<file path="src/rtl/div_unit.sv">
// div_unit: iterative 32-bit radix-2 restoring divider (DIV/DIVU) for the
// execute stage. Each accepted request takes 32 CALC cycles, then one SIGN
// cycle, then one DONE cycle. Quotient goes to LO and remainder goes to HI.
module div_unit (
  input  logic        clk,
  input  logic        resetn,
  input  logic        div_req,
  input  logic        div_signed,
  input  logic [31:0] div_dividend,
  input  logic [31:0] div_divisor,
  input  logic        div_cancel,
  output logic        div_busy,
  output logic        div_done,
  output logic [31:0] div_lo,
  output logic [31:0] div_hi
);

  typedef enum logic [1:0] {
    ST_IDLE = 2'd0,
    ST_CALC = 2'd1,
    ST_SIGN = 2'd2,
    ST_DONE = 2'd3
  } state_e;

  state_e      state_q, state_d;
  // The dividend shifts out MSB first while quotient bits shift in at the
  // LSB, so this register holds Q once the last iteration is done.
  logic [31:0] quo_q, quo_d;
  logic [31:0] rem_q, rem_d;
  logic [31:0] dvs_q, dvs_d;
  logic [31:0] lo_q, lo_d;
  logic [31:0] hi_q, hi_d;
  logic [4:0]  cnt_q, cnt_d;
  logic        sgnq_q, sgnq_d;
  logic        sgnr_q, sgnr_d;

  logic [31:0] abs_a, abs_b;
  logic [32:0] trial;

  // Operand magnitudes. Negating 0x80000000 gives 0x80000000, which is then
  // read as an unsigned magnitude.
  always_comb begin
    abs_a = (div_signed & div_dividend[31]) ? (32'd0 - div_dividend) : div_dividend;
    abs_b = (div_signed & div_divisor[31])  ? (32'd0 - div_divisor)  : div_divisor;
  end

  // Trial subtraction: shifted partial remainder minus the divisor magnitude.
  // R stays below the divisor (or is at most 31 bits wide when the divisor
  // is 0), so bit 32 is the correct sign of the difference.
  always_comb begin
    trial = {rem_q, quo_q[31]} - {1'b0, dvs_q};
  end

  // Next-state, datapath and result logic.
  always_comb begin
    state_d = state_q;
    quo_d   = quo_q;
    rem_d   = rem_q;
    dvs_d   = dvs_q;
    lo_d    = lo_q;
    hi_d    = hi_q;
    cnt_d   = cnt_q;
    sgnq_d  = sgnq_q;
    sgnr_d  = sgnr_q;
    unique case (state_q)
      ST_IDLE: begin
        if (div_req && !div_cancel) begin
          state_d = ST_CALC;
          sgnq_d  = div_signed & (div_dividend[31] ^ div_divisor[31]);
          sgnr_d  = div_signed & div_dividend[31];
          quo_d   = abs_a;
          dvs_d   = abs_b;
          rem_d   = 32'd0;
          cnt_d   = 5'd0;
        end
      end
      ST_CALC: begin
        if (div_cancel) begin
          state_d = ST_IDLE;
        end else begin
          if (!trial[32]) begin
            rem_d = trial[31:0];
            quo_d = {quo_q[30:0], 1'b1};
          end else begin
            rem_d = {rem_q[30:0], quo_q[31]};
            quo_d = {quo_q[30:0], 1'b0};
          end
          cnt_d = cnt_q + 5'd1;
          if (cnt_q == 5'd31) begin
            state_d = ST_SIGN;
          end
        end
      end
      ST_SIGN: begin
        if (div_cancel) begin
          state_d = ST_IDLE;
        end else begin
          lo_d    = sgnq_q ? (32'd0 - quo_q) : quo_q;
          hi_d    = sgnr_q ? (32'd0 - rem_q) : rem_q;
          state_d = ST_DONE;
        end
      end
      ST_DONE: begin
        state_d = ST_IDLE;
      end
      default: begin
        state_d = ST_IDLE;
      end
    endcase
  end

  // State and datapath registers. Reset clears the whole divider at once.
  always_ff @(posedge clk or negedge resetn) begin
    if (!resetn) begin
      state_q <= ST_IDLE;
      quo_q   <= 32'd0;
      rem_q   <= 32'd0;
      dvs_q   <= 32'd0;
      lo_q    <= 32'd0;
      hi_q    <= 32'd0;
      cnt_q   <= 5'd0;
      sgnq_q  <= 1'b0;
      sgnr_q  <= 1'b0;
    end else begin
      state_q <= state_d;
      quo_q   <= quo_d;
      rem_q   <= rem_d;
      dvs_q   <= dvs_d;
      lo_q    <= lo_d;
      hi_q    <= hi_d;
      cnt_q   <= cnt_d;
      sgnq_q  <= sgnq_d;
      sgnr_q  <= sgnr_d;
    end
  end

  // All outputs are taken directly from registered state.
  always_comb begin
    div_busy = (state_q != ST_IDLE);
    div_done = (state_q == ST_DONE);
    div_lo   = lo_q;
    div_hi   = hi_q;
  end

endmodule

</file>
<file path="config.mk">
export PLATFORM = ihp-sg13g2
export DESIGN_NAME = div_unit
export DESIGN_NICKNAME = d
export VERILOG_FILES = /design/src/rtl/div_unit.sv
export SDC_FILE = /design/constraint.sdc
export NUM_CORES = 1
export LEC_CHECK = 0
export ABC_AREA = 1
export BUFFER_PORTS_ARGS = -buffer_cell sg13g2_buf_4
export CAP_MARGIN = 20
export CORE_MARGIN = 18
export CORE_UTILIZATION = 30
export CTS_CLUSTER_SIZE = 7
export DETAILED_ROUTE_END_ITERATION = 10
export PLACE_DENSITY = 0.53
export SLEW_MARGIN = 20
export SYNTH_ARGS = -nofsm -noshare
export SYNTH_HDL_FRONTEND = slang
export SYNTH_SLANG_ARGS = --single-unit
</file>
<file path="constraint.sdc">
create_clock -name clk -period 5.5 [get_ports clk]
set_clock_uncertainty 0.2 [all_clocks]
set_input_delay 1.375 -clock clk [delete_from_list [all_inputs] [get_ports clk]]
set_output_delay 1.375 -clock clk [all_outputs]
set_load 0.02 [all_outputs]
</file>
Word level (Yosys, flattened, before mapping):

Index checks and enable logic that the tools add are counted.

* add/sub/neg operators: 6
* multipliers: 0
* divide/modulo/power cells: 0
* order comparisons: 0
* equal/unequal tests: 7
* shifts and indexed selects: 0
* muxes and demuxes: 20
* bitwise gates (word level): 5
* reductions and logical operators: 9

Operators by type and width (count)
* 32-bit two-way mux: 9
* 32-bit one-hot mux with 2 select lines: 2
* 1-bit by 32-bit subtractor with 32-bit output (first input constant): 4
* 33-bit by 32-bit subtractor with 33-bit output: 1
* 5-bit two-way mux: 2
* 5-bit one-hot mux with 2 select lines: 1
* 2-bit two-way mux: 4
* 2-bit one-hot mux with 4 select lines: 1
* 2-bit AND reduction: 3
* 5-bit by 1-bit adder with 5-bit output (second input constant): 1
* 5-bit == test (second input constant): 1
* 2-bit == test (second input constant): 2
* 2-bit != test (second input constant): 2
* 2-bit nonzero test: 2
* 1-bit bitwise AND: 3
* 3-bit != test (second input constant): 1
* 3-bit AND reduction: 1
* 2-bit by 1-bit == test with 1-bit output (second input constant): 1
* 2-bit zero test: 1
* 1-bit logical AND: 1
* 1-bit zero test: 1
* 1-bit two-way mux: 1
* 1-bit NOT: 1
* 1-bit XOR: 1

* bits in registers: 169
* bits in latches: 0
* memory bits (writable): 0
* ROM bits: 0
* input bits: 69
* output and inout port bits: 66
* logic and storage cells: 56
* memories: 0

Depth between registers and ports, before layout:

Gate-level depths: netlist (run 1).

* word-level depth: 4
* mapped depth: 36
* depth with buffers taken out: 35

Worst setup path before layout (run 1):

OpenSTA, ideal clock, no wires.

* path kind: in2reg
* from: in div_dividend[2]
* to: reg quo_q[30]
* arrival: 3637 ps
* required time: 5173 ps
* path slack: 1537 ps
* stages: 32
* cell sequence: inv_4 > nand3_1 > or2_2 > nor2_1 > nand2_2 > nor2_2 > nand3_1 > nor2_1 > nand2_2 > nor2_2 > nand2_2 > nor2_1 > inv_2 > nor2_2 > inv_2 > nor2_1 > inv_2 > nor2_2 > nand3b_1 > nor2_1 > nand2_2 > or2_2 > nor2_2 > nand2b_2 > nor3_2 > inv_4 > nor4_2 > nor2_2 > xnor2_1 > nand2_1 > nand3_1 > o21ai_1

* word-level cells in the longest chain between the ends: 4

Ends and longest elaborated chain
* start, declared: line 9 `input logic [31:0] div_dividend,`
* 1-bit by 32-bit subtractor with 32-bit output: line 43 `abs_a = (div_signed & div_dividend[31]) ? (32'd0 - div_dividend) : div_dividend;`
* 32-bit two-way mux: line 43
* 32-bit two-way mux: line 67 `if (div_req && !div_cancel) begin`
* 32-bit one-hot mux with 2 select lines: line 65 `unique case (state_q)`
* end signal, assigned: line 126 `quo_q <= quo_d;`
* end, declared: line 28 `logic [31:0] quo_q, quo_d;`

Every way passes these cells. The select of a mux whose other input is x is not followed.
A chain may end at the register's enable or synchronous reset.

Final worst setup path (run 1):

Ends and elaborated chain as after synthesis.

==> results of run 1 <==
[routing by layer]
layer   routed length, um  global-route usage [%]
Metal4                921                       0
Metal2              23200                    16.0
Metal5                  2                       0
Metal3              19400                    10.7
[cells in the final DEF, fill, tap and decap left out, drive strengths merged]
master	count
o21ai	127
xnor2	87
inv	175
nor2b	12
nand3b	23
xor2	17
a22oi	19
buf	297
and3	3
or2	2
nand2b	31
mux2	1
dfrbpq	169
a221oi	3
nor3	24
nor4	4
nand3	55
nor2	210
a21o	4
nand4	2
and2	4
nand2	246
a21oi	200
[critical path: cells and delay by family]
family,cells,cell delay (ns)
buffers and inverters,6,0.26
XOR/XNOR,1,0.09
AO/OA/AOI/OAI,1,0.04
AND/OR/NAND/NOR,25,2.26
[cell usage after synthesis, types with 4 or more instances]
cell / count
nand2_1: 225
a21oi_1: 194
nor2_1: 190
dfrbpq_1: 169
inv_1: 141
o21ai_1: 127
xnor2_1: 87
nand3_1: 55
buf_1: 47
nand2b_1: 25
nand3b_1: 23
nand2_2: 21
nor2_2: 20
a22oi_1: 19
xor2_1: 17
buf_8: 16
nor3_1: 15
inv_2: 13
nor2b_1: 12
nor3_2: 9
inv_4: 8
buf_4: 7
a21oi_2: 6
buf_2: 6
nand2b_2: 6
a21o_1: 4
and2_1: 4
inv_8: 4
[registers in the layout, summed over array words and instances (netlist names)]
register  cells
sgnr_q        1
rem_q        32
cnt_q         5
state_q       2
div_hi       32
div_lo       32
dvs_q        32
sgnq_q        1
quo_q        32
[worst max-delay path by stage]
stage	end	startpoint	slack, ns
floorplan	quo_q[30]$_DFFE_PN0P_	div_dividend[2]	1.54
global placement	quo_q[30]$_DFFE_PN0P_	div_dividend[2]	1.21
detailed placement	quo_q[30]$_DFFE_PN0P_	div_dividend[2]	1.12
CTS	quo_q[30]$_DFFE_PN0P_	div_dividend[2]	1.53
global route	dvs_q[31]$_DFFE_PN0P_	div_divisor[1]	1.14
finish	quo_q[30]$_DFFE_PN0P_	div_dividend[2]	1.50
[kinds of logic after synthesis]
group,share of synthesized area (%)
multiplexers,0.0900
buffers and inverters,9.47
XOR/XNOR,7.49
AO/OA/AOI/OAI,16.4
flip-flops,41.1
AND/OR/NAND/NOR,25.5
[layout make-up]
| type | count | area (um2) |
|---|---|---|
| timing repair buffer | 248 | 2770 |
| sequential | 169 | 8280 |
| fill | 4393 | 42900 |
| multi-input combinational | 1074 | 9980 |
| clock buffer | 49 | 1500 |
| inverter | 166 | 1020 |
| clock inverter | 9 | 49.0 |
[metrics by stage]
stage	worst slack, ns	util [%]
final	1.50	35.5
after floorplan	1.54	-
after CTS	1.53	35.5
after global placement	1.21	33.2
after detailed placement	1.12	33.2
after global routing	1.14	35.5
[power breakdown]
group          internal [mW]  switching (mW)
Sequential              2.45           0.302
Clock                  0.868           0.434
Combinational          0.983            1.42
==> run summary, run 1 <==
SYNTH
------------------------------------------------------------------------------------------
Cell area after technology mapping                                              0.0202 mm2
Top area cells in the synthesized netlist                                     dfrbpq_1 (41%), a21oi_1 (8.7%), nand2_1 (8.1%)
Seq/Total Area, Yosys                                                                41.1%
Distinct cell type count of the synthesized netlist                                     36
Seq cells post-synth                                                                   169
Cell type contributing the most total cell area after synthesis                   dfrbpq_1
Syn_area_per_cell                                                                 13.6 um2
Dominant synthesized flop cell                                                    dfrbpq_1
Portion of synthesized cell area occupied by the leading cell type                   41.1%
Net count after synthesis                                                             1555
Synthesis Warnings                                                                       1
Syn Inst Count                                                                        1486

STATUS
------------------------------------------------------------------------------------------
Violations in the final reports                                               max-fanout violations
Outcome                                                                       complete, but fails checks

ROUTING
------------------------------------------------------------------------------------------
Routed wire length per instance                                                    25.4 um
Via count normalized by instance count                                                5.82
Remaining DRCs                                                                           0
Number of nets with antenna violations after routing                                     0
Final WL                                                                           43.5 mm
DR iter-0 viols                                                                        409
Number of detailed-route iterations in the first pass                                    7
Total via count in the routed design                                                  9986

POWER AND IR DROP
------------------------------------------------------------------------------------------
Power consumption                                                                  6.46 mW
Total power per unit cell area                                                  274 mW/mm2
Static leakage                                                                     2800 nW
Worst vdd ir                                                                       13.4 mV

FLOORPLAN
------------------------------------------------------------------------------------------
Die H                                                                               295 um
Inserted tap cell count                                                                  0
Initial cell density of the core                                                     30.3%
Core area                                                                       0.0665 mm2
Number of ports placed on the die boundary                                             135
Chip Width                                                                          295 um
Number of rows in the core area                                                         68
Total Die Area                                                                  0.0872 mm2

PLACE
------------------------------------------------------------------------------------------
Port bufs                                                                              134
Final weighted congestion in routability-driven placement                            0.486
HPWL after detailed placement                                                      35.2 mm
Count of placed standard cells including taps                                         1657
Post-place instance area                                                        0.0221 mm2

STA
------------------------------------------------------------------------------------------
Headroom to the max-slew limit                                                       77.3%
Fin crit share                                                                       72.7%
Minimum hold slack                                                               0.0868 ns
Crit path time final                                                               4.00 ns
Final setup TNS                                                                       0 ns
Max-fanout violation count                                                               1
RSZ-0062 raised after global routing                                                 false
Pins Over Slew Limit                                                                     0
Final-report hold violation count                                                        0
F_max                                                                            0.250 GHz
Final setup violation count                                                              0
Slew at the pin closest to its max-slew limit                                     0.569 ns

SETUP PATH
------------------------------------------------------------------------------------------
CP peak stage delay                                                                0.15 ns
Startpoint-to-endpoint class of the critical path                                   in2reg
Required time of the worst setup path                                              5.54 ns
Most Frequent Cell on Critical Path                                                 nor2_2
CP Launch Type                                                                  input port
Worst reg-to-reg path cell count                                                        36
Setup slack, reg-to-reg                                                            1.95 ns
Arrival time reported for the critical path endpoint                               4.04 ns
Master of the slowest instance on the critical path                                  or2_2
Reg2reg end                                                                   rem_q[16]$_DFFE_PN0P_
Worst r2r src                                                                 rem_q[0]$_DFFE_PN0P_
Sort of element at the end of the critical path                                  flip-flop
Max FO, Critical Path                                                                    3

CELLS AND AREA
------------------------------------------------------------------------------------------
# diodes                                                                                 0
Final net count                                                                       1777
Area of all placed cells without fillers                                        0.0236 mm2
Final std cells w/o fill                                                              1715
Fraction of layout cells with a size suffix above 1                                  16.0%
Synth-to-Final Area Change                                                           17.0%

GLOBAL ROUTE
------------------------------------------------------------------------------------------
Vias in the first global route                                                       10100
Global-route wire length before repair                                             67.3 mm
Total grt overflow                                                                       0
Global routing usage summed across all routing layers                                6.54%
Largest net degree at the start of global routing                                       17
Antenna violations before repair                                                         0

WORST HOLD PATH
------------------------------------------------------------------------------------------
Worst hold path depth                                                                    2
Hold_sp                                                                       cnt_q[4]$_DFFE_PN0P_
Type of the worst min-delay path                                                   reg2reg
Worst hold endpoint                                                           cnt_q[4]$_DFFE_PN0P_

CTS
------------------------------------------------------------------------------------------
CTS Hold Buffers Added                                                                   0
Clock tree from TritonCTS                                                             done
Postcts setup bufs                                                                       0
CTS resizes                                                                              0
Number of buffers between clock root and the deepest sink                                3
Clock sinks                                                                            169
Max H-tree Level                                                                         5
Clock latency at the later pin of the worst-skew pair                              0.38 ns
Total clock buffers created by CTS                                                      49
Clock edge transition at the registers on the reported setup and hold paths        0.03 ns
CTS Root Buffer Type                                                                 buf_8

RUN
------------------------------------------------------------------------------------------
Number of violations of the max-capacitance limit                                        0

No activity file was read; power rests on OpenSTA's default activity.
==> run 2, diff against run 1 <==
--- a/config.mk
+++ b/config.mk
@@ -12,7 +12,7 @@
 export CORE_UTILIZATION = 30
 export CTS_CLUSTER_SIZE = 7
 export DETAILED_ROUTE_END_ITERATION = 10
-export PLACE_DENSITY = 0.53
+export PLACE_DENSITY = 0.55
 export SLEW_MARGIN = 20
 export SYNTH_ARGS = -nofsm -noshare
 export SYNTH_HDL_FRONTEND = slang
==> constraint.sdc (replaced) <==
create_clock -name clk -period 3.55 [get_ports clk]
set_clock_uncertainty 0.2 [all_clocks]
set_input_delay 0.8875 -clock clk [delete_from_list [all_inputs] [get_ports clk]]
set_output_delay 0.8875 -clock clk [all_outputs]
set_load 0.02 [all_outputs]
==> run summary, run 2 (synthesis gave the netlist of run 1 again) <==
CELLS AND AREA
------------------------------------------------------------------------------------------
Post-layout utilization of the core                                                  36.3%
Area of all placed cells without fillers                                        0.0241 mm2
Most common library cell in the layout ignoring fill and taps                      nand2_1
Fraction of layout cells with a size suffix above 1                                  16.6%
# diodes                                                                                 0
Final net count                                                                       1839
Top library cells by usage in the layout, fill and taps aside                 nand2_1 (225), a21oi_1 (194), nor2_1 (185)
Final std cells w/o fill                                                              1777
Synth-to-Final Area Change                                                           19.7%

STA
------------------------------------------------------------------------------------------
Crit path time final                                                               3.37 ns
Fin crit share                                                                       94.9%
F_max                                                                            0.297 GHz
Pins Over Slew Limit                                                                     0
Headroom to the max-slew limit                                                       84.7%
Slew at the pin closest to its max-slew limit                                     0.383 ns
Final critical-path setup slack                                                   0.181 ns
Max-fanout violation count                                                               1
Final setup violation count                                                              0
Final-report hold violation count                                                        0

SETUP PATH
------------------------------------------------------------------------------------------
Crit path buf inv count                                                                  8
Startpoint-to-endpoint class of the critical path                                   in2reg
Most Frequent Cell on Critical Path                                                 nor2_2
Sort of element at the end of the critical path                                  flip-flop
Required time of the worst setup path                                              3.60 ns
CP Launch Type                                                                  input port
Dominant delay contributor by cell family on the critical path                simple AND/OR/NAND/NOR gates
Arrival time reported for the critical path endpoint                               3.42 ns
CP peak stage delay                                                                0.17 ns
Master of the slowest instance on the critical path                                 nor4_2
Max FO, Critical Path                                                                    3

CTS
------------------------------------------------------------------------------------------
Clock tree from TritonCTS                                                             done
Max H-tree Level                                                                         5
CTS Hold Buffers Added                                                                   0
Number of buffers between clock root and the deepest sink                                3
CTS Root Buffer Type                                                                 buf_8
Clock latency at the later pin of the worst-skew pair                              0.38 ns
Clock sinks                                                                            169
Total clock buffers created by CTS                                                      49
Clock edge transition at the registers on the reported setup and hold paths        0.03 ns

ROUTING
------------------------------------------------------------------------------------------
DR iter-0 viols                                                                        469
Number of nets with antenna violations after routing                                     0
Metal4 layer wire length in the routed design                                       651 um
Via count normalized by instance count                                                5.71
Number of detailed-route iterations in the first pass                                    4
Metal3 Routed Length                                                               20.2 mm
Metal2 wire length                                                                 23.7 mm
Routed wire length per instance                                                    25.1 um
Remaining DRCs                                                                           0
Total via count in the routed design                                                 10100
Final WL                                                                           44.5 mm

FLOORPLAN
------------------------------------------------------------------------------------------
Chip Width                                                                          295 um
Number of ports placed on the die boundary                                             135
Inserted tap cell count                                                                  0
Die H                                                                               295 um
Total Die Area                                                                  0.0872 mm2
Initial cell density of the core                                                     30.3%
Core area                                                                       0.0665 mm2
Number of rows in the core area                                                         68

GLOBAL ROUTE
------------------------------------------------------------------------------------------
Largest net degree at the start of global routing                                       17
Total grt overflow                                                                       0
Global-route wire length before repair                                             69.3 mm
Global routing usage summed across all routing layers                                6.70%
Antenna violations before repair                                                         0
Vias in the first global route                                                       10400

PLACE
------------------------------------------------------------------------------------------
Count of placed standard cells including taps                                         1708
Pre-CTS setup slack                                                              -0.224 ns
Final weighted congestion in routability-driven placement                            0.502
Port bufs                                                                              134
HPWL after detailed placement                                                      35.6 mm
Post-place instance area                                                        0.0224 mm2

POWER AND IR DROP
------------------------------------------------------------------------------------------
Power consumption                                                                  10.1 mW
Total power per unit cell area                                                  418 mW/mm2
Internal power                                                                     6.73 mW
Switching share of total power                                                       33.2%
Worst vdd ir                                                                       9.79 mV
Flop pwr share                                                                       42.5%
Static leakage                                                                     2760 nW
Switching component of the power                                                   3.35 mW
Combinational fraction of design power                                               37.6%
Part of the total power dissipated in the clock network                              19.9%

RUN
------------------------------------------------------------------------------------------
Number of violations of the max-capacitance limit                                        0

STATUS
------------------------------------------------------------------------------------------
Violations in the final reports                                               max-fanout violations
Outcome                                                                       complete, but fails checks

WORST HOLD PATH
------------------------------------------------------------------------------------------
Type of the worst min-delay path                                                   reg2reg

==> run 2: what timing repair did <==
| item | CTS | global route |
|---|---|---|
| setup buffers | 0 | 11 |
| resized for setup | 0 | 19 |
| setup endpoints to repair | 0 | 42 |
==> run 2: final cells by class <==
cell class / count / area, um2
multi-input cells: 1074 / 10000
repair buffers: 310 / 3280
clock inverters: 9 / 49.0
inverters: 166 / 1030
fillers: 4404 / 42400
flip-flops and latches: 169 / 8280
clock buffers: 49 / 1500
==> run 2: final timing paths <==
check	start	end	slack, ns	cells after the start
worst max-delay path	div_divisor[0]	dvs_q[30]$_DFFE_PN0P_	0.18	30
worst min-delay path	cnt_q[4]$_DFFE_PN0P_	cnt_q[4]$_DFFE_PN0P_	0.08	2
worst max register to register	rem_q[0]$_DFFE_PN0P_	rem_q[11]$_DFFE_PN0P_	0.34	35
worst min register to register	cnt_q[4]$_DFFE_PN0P_	cnt_q[4]$_DFFE_PN0P_	0.08	2
max in group asynchronous	resetn	div_lo[28]$_DFFE_PN0P_	1.74	4
min in group asynchronous	resetn	state_q[0]$_DFFE_PN0P_	0.55	1
==> run 2: worst min-delay path: cells and delay by family, from the launching register on <==
family | cells | cell delay (ns)
DFF | 1 | 0.18
AOI/OAI and AO/OA | 1 | 0.05
and+or+nand+nor | 1 | 0.03
==> run 2: per-stage QoR <==
step | setup TNS, ns | hold WS (ns)
after CTS | 0 | 0.0838
after global routing | -0.123 | 0.0953
final | 0 | 0.0846
after global placement | -1.03 | 0.0707
after floorplan | 0 | 0.0618
after detailed placement | -1.80 | 0.0766
==> run 2: layer usage <==
metal   GRT usage, %  up-vias  share of wire (%)
Metal5             0        -                  0
Metal4             0        0                1.5
Metal3          11.0       98                 45
Metal2          16.3     4551                 53
Metal1             -     5497                  -
==> run 2: power by group through the flow <==
stage	Sequential (mW)	Combinational [mW]	Clock (mW)
finish	4.29	3.79	2.01
floorplan	4.31	2.59	0
global placement	4.31	3.73	0
detailed placement	4.32	3.78	0
global route	4.39	4.27	2.13
CTS	4.30	3.81	2.04
==> run 3, diff against run 2 <==
--- a/config.mk
+++ b/config.mk
@@ -13,6 +13,7 @@
 export CTS_CLUSTER_SIZE = 7
 export DETAILED_ROUTE_END_ITERATION = 10
 export PLACE_DENSITY = 0.55
+export RECOVER_POWER = 25
 export SLEW_MARGIN = 20
 export SYNTH_ARGS = -nofsm -noshare
 export SYNTH_HDL_FRONTEND = slang
==> run summary, run 3 (synthesis gave the netlist of run 1 again) <==
STA
------------------------------------------------------------------------------------------
Final setup TNS                                                                       0 ns
Fin crit share                                                                       94.6%
Final-report hold violation count                                                        0
Minimum hold slack                                                               0.0845 ns
Slew at the pin closest to its max-slew limit                                     0.383 ns
Final setup violation count                                                              0
Headroom to the max-slew limit                                                       84.7%
Pins Over Slew Limit                                                                     0
F_max                                                                            0.298 GHz
Crit path time final                                                               3.36 ns
Max-fanout violation count                                                               1

PLACE
------------------------------------------------------------------------------------------
Port bufs                                                                              134
Count of placed standard cells including taps                                         1708
Final weighted congestion in routability-driven placement                            0.502
Post-place instance area                                                        0.0224 mm2
HPWL after detailed placement                                                      35.6 mm

SETUP PATH
------------------------------------------------------------------------------------------
Critical path startpoint                                                      div_divisor[0]
CP Launch Type                                                                  input port
Max FO, Critical Path                                                                    3
Arrival time reported for the critical path endpoint                               3.41 ns
Master of the slowest instance on the critical path                                 nor4_2
Required time of the worst setup path                                              3.60 ns
CP peak stage delay                                                                0.17 ns
Sort of element at the end of the critical path                                  flip-flop
Startpoint-to-endpoint class of the critical path                                   in2reg
Worst r2r src                                                                 rem_q[1]$_DFFE_PN0P_
Most Frequent Cell on Critical Path                                                 nor2_2

POWER AND IR DROP
------------------------------------------------------------------------------------------
Internal power                                                                     6.73 mW
Switching share of total power                                                       33.3%
Static leakage                                                                     2760 nW
Power consumption                                                                  10.1 mW
Flop pwr share                                                                       42.5%
Combinational fraction of design power                                               37.6%
Worst vdd ir                                                                       9.86 mV
Part of the total power dissipated in the clock network                              19.9%
Total power per unit cell area                                                  418 mW/mm2
Switching component of the power                                                   3.36 mW

CELLS AND AREA
------------------------------------------------------------------------------------------
Synth-to-Final Area Change                                                           19.6%
Fraction of layout cells with a size suffix above 1                                  16.4%
# diodes                                                                                 0
Most common library cell in the layout ignoring fill and taps                      nand2_1
Final net count                                                                       1839
Final std cells w/o fill                                                              1777
Top library cells by usage in the layout, fill and taps aside                 nand2_1 (225), a21oi_1 (194), nor2_1 (185)
Area of all placed cells without fillers                                        0.0241 mm2

FLOORPLAN
------------------------------------------------------------------------------------------
Inserted tap cell count                                                                  0
Core area                                                                       0.0665 mm2
Chip Width                                                                          295 um
Die H                                                                               295 um
Total Die Area                                                                  0.0872 mm2
Number of ports placed on the die boundary                                             135
Number of rows in the core area                                                         68
Initial cell density of the core                                                     30.3%

CTS
------------------------------------------------------------------------------------------
CTS Root Buffer Type                                                                 buf_8
Max H-tree Level                                                                         5
Clock sinks                                                                            169
Number of buffers between clock root and the deepest sink                                3
Clock tree from TritonCTS                                                             done
Clock latency at the later pin of the worst-skew pair                              0.38 ns
CTS Hold Buffers Added                                                                   0
Clock edge transition at the registers on the reported setup and hold paths        0.03 ns
Total clock buffers created by CTS                                                      49

ROUTING
------------------------------------------------------------------------------------------
Total via count in the routed design                                                 10200
Number of nets with antenna violations after routing                                     0
Routed wire length per instance                                                    25.1 um
Final WL                                                                           44.6 mm
DR iter-0 viols                                                                        480
Remaining DRCs                                                                           0
Number of detailed-route iterations in the first pass                                    5
Via count normalized by instance count                                                5.72

GLOBAL ROUTE
------------------------------------------------------------------------------------------
Global-route wire length before repair                                             69.3 mm
Total grt overflow                                                                       0
Largest net degree at the start of global routing                                       17
Vias in the first global route                                                       10400
Antenna violations before repair                                                         0
Global routing usage summed across all routing layers                                6.70%

STATUS
------------------------------------------------------------------------------------------
Outcome                                                                       complete, but fails checks
Violations in the final reports                                               max-fanout violations

RUN
------------------------------------------------------------------------------------------
Number of violations of the max-capacitance limit                                        0

WORST HOLD PATH
------------------------------------------------------------------------------------------
Type of the worst min-delay path                                                   reg2reg
Hold_sp                                                                       cnt_q[4]$_DFFE_PN0P_

## run 3: layer usage
metal	GRT usage (%)	wire length (um)	share of wire, %	vias up
Metal5	0	0	0	-
Metal4	0	634	1.4	0
Metal3	11.0	20200	45	99
Metal2	16.3	23700	53	4561
Metal1	-	-	-	5498
## run 3: worst paths after layout
path	end	slack, ns	cells past startpoint
worst max-delay path	dvs_q[30]$_DFFE_PN0P_	0.19	30
worst min-delay path	cnt_q[4]$_DFFE_PN0P_	0.08	2
worst max register to register	div_hi[28]$_DFFE_PN0P_	0.35	24
worst min register to register	cnt_q[4]$_DFFE_PN0P_	0.08	2
max in group asynchronous	div_lo[20]$_DFFE_PN0P_	1.57	4
min in group asynchronous	state_q[0]$_DFFE_PN0P_	0.73	1
## run 3: layout make-up
type | count | area, um2
clock buffers | 49 | 1500
inverters | 166 | 1030
fillers | 4406 | 42400
repair buffers | 310 | 3270
multi-input cells | 1074 | 10000
clock inverters | 9 | 49.0
flip-flops and latches | 169 | 8280
## run 3: power groups by stage
stage | combinational [mW] | sequential (mW) | clock [mW]
after floorplan | 2.59 | 4.31 | 0
after CTS | 3.81 | 4.30 | 2.04
after global routing | 4.27 | 4.39 | 2.13
after global placement | 3.73 | 4.31 | 0
after detailed placement | 3.78 | 4.32 | 0
final | 3.79 | 4.29 | 2.01
## run 3: metrics by stage
step / utilization [%] / worst slack (ns)
3_3_place_gp: 33.7 / -0.156
3_5_place_dp: 33.7 / -0.224
6_report: 36.3 / 0.191
5_1_grt: 36.3 / -0.0572
2_1_floorplan: - / 0.0742
4_1_cts: 36.1 / 0.157
## run 3: worst max-delay path: cells and delay by family
kind | cells | cell delay, ns
and+or+nand+nor | 20 | 1.93
buffers and inverters | 8 | 0.39
xor gates and xnor gates | 1 | 0.12
AOI/OAI and AO/OA | 1 | 0.07
## run 3: repair_timing
item | CTS | global route
hold endpoints to repair | 0 | 0
endpoints found under the setup margin | 0 | 42
gates resized for setup | 0 | 19
setup buffers | 0 | 11
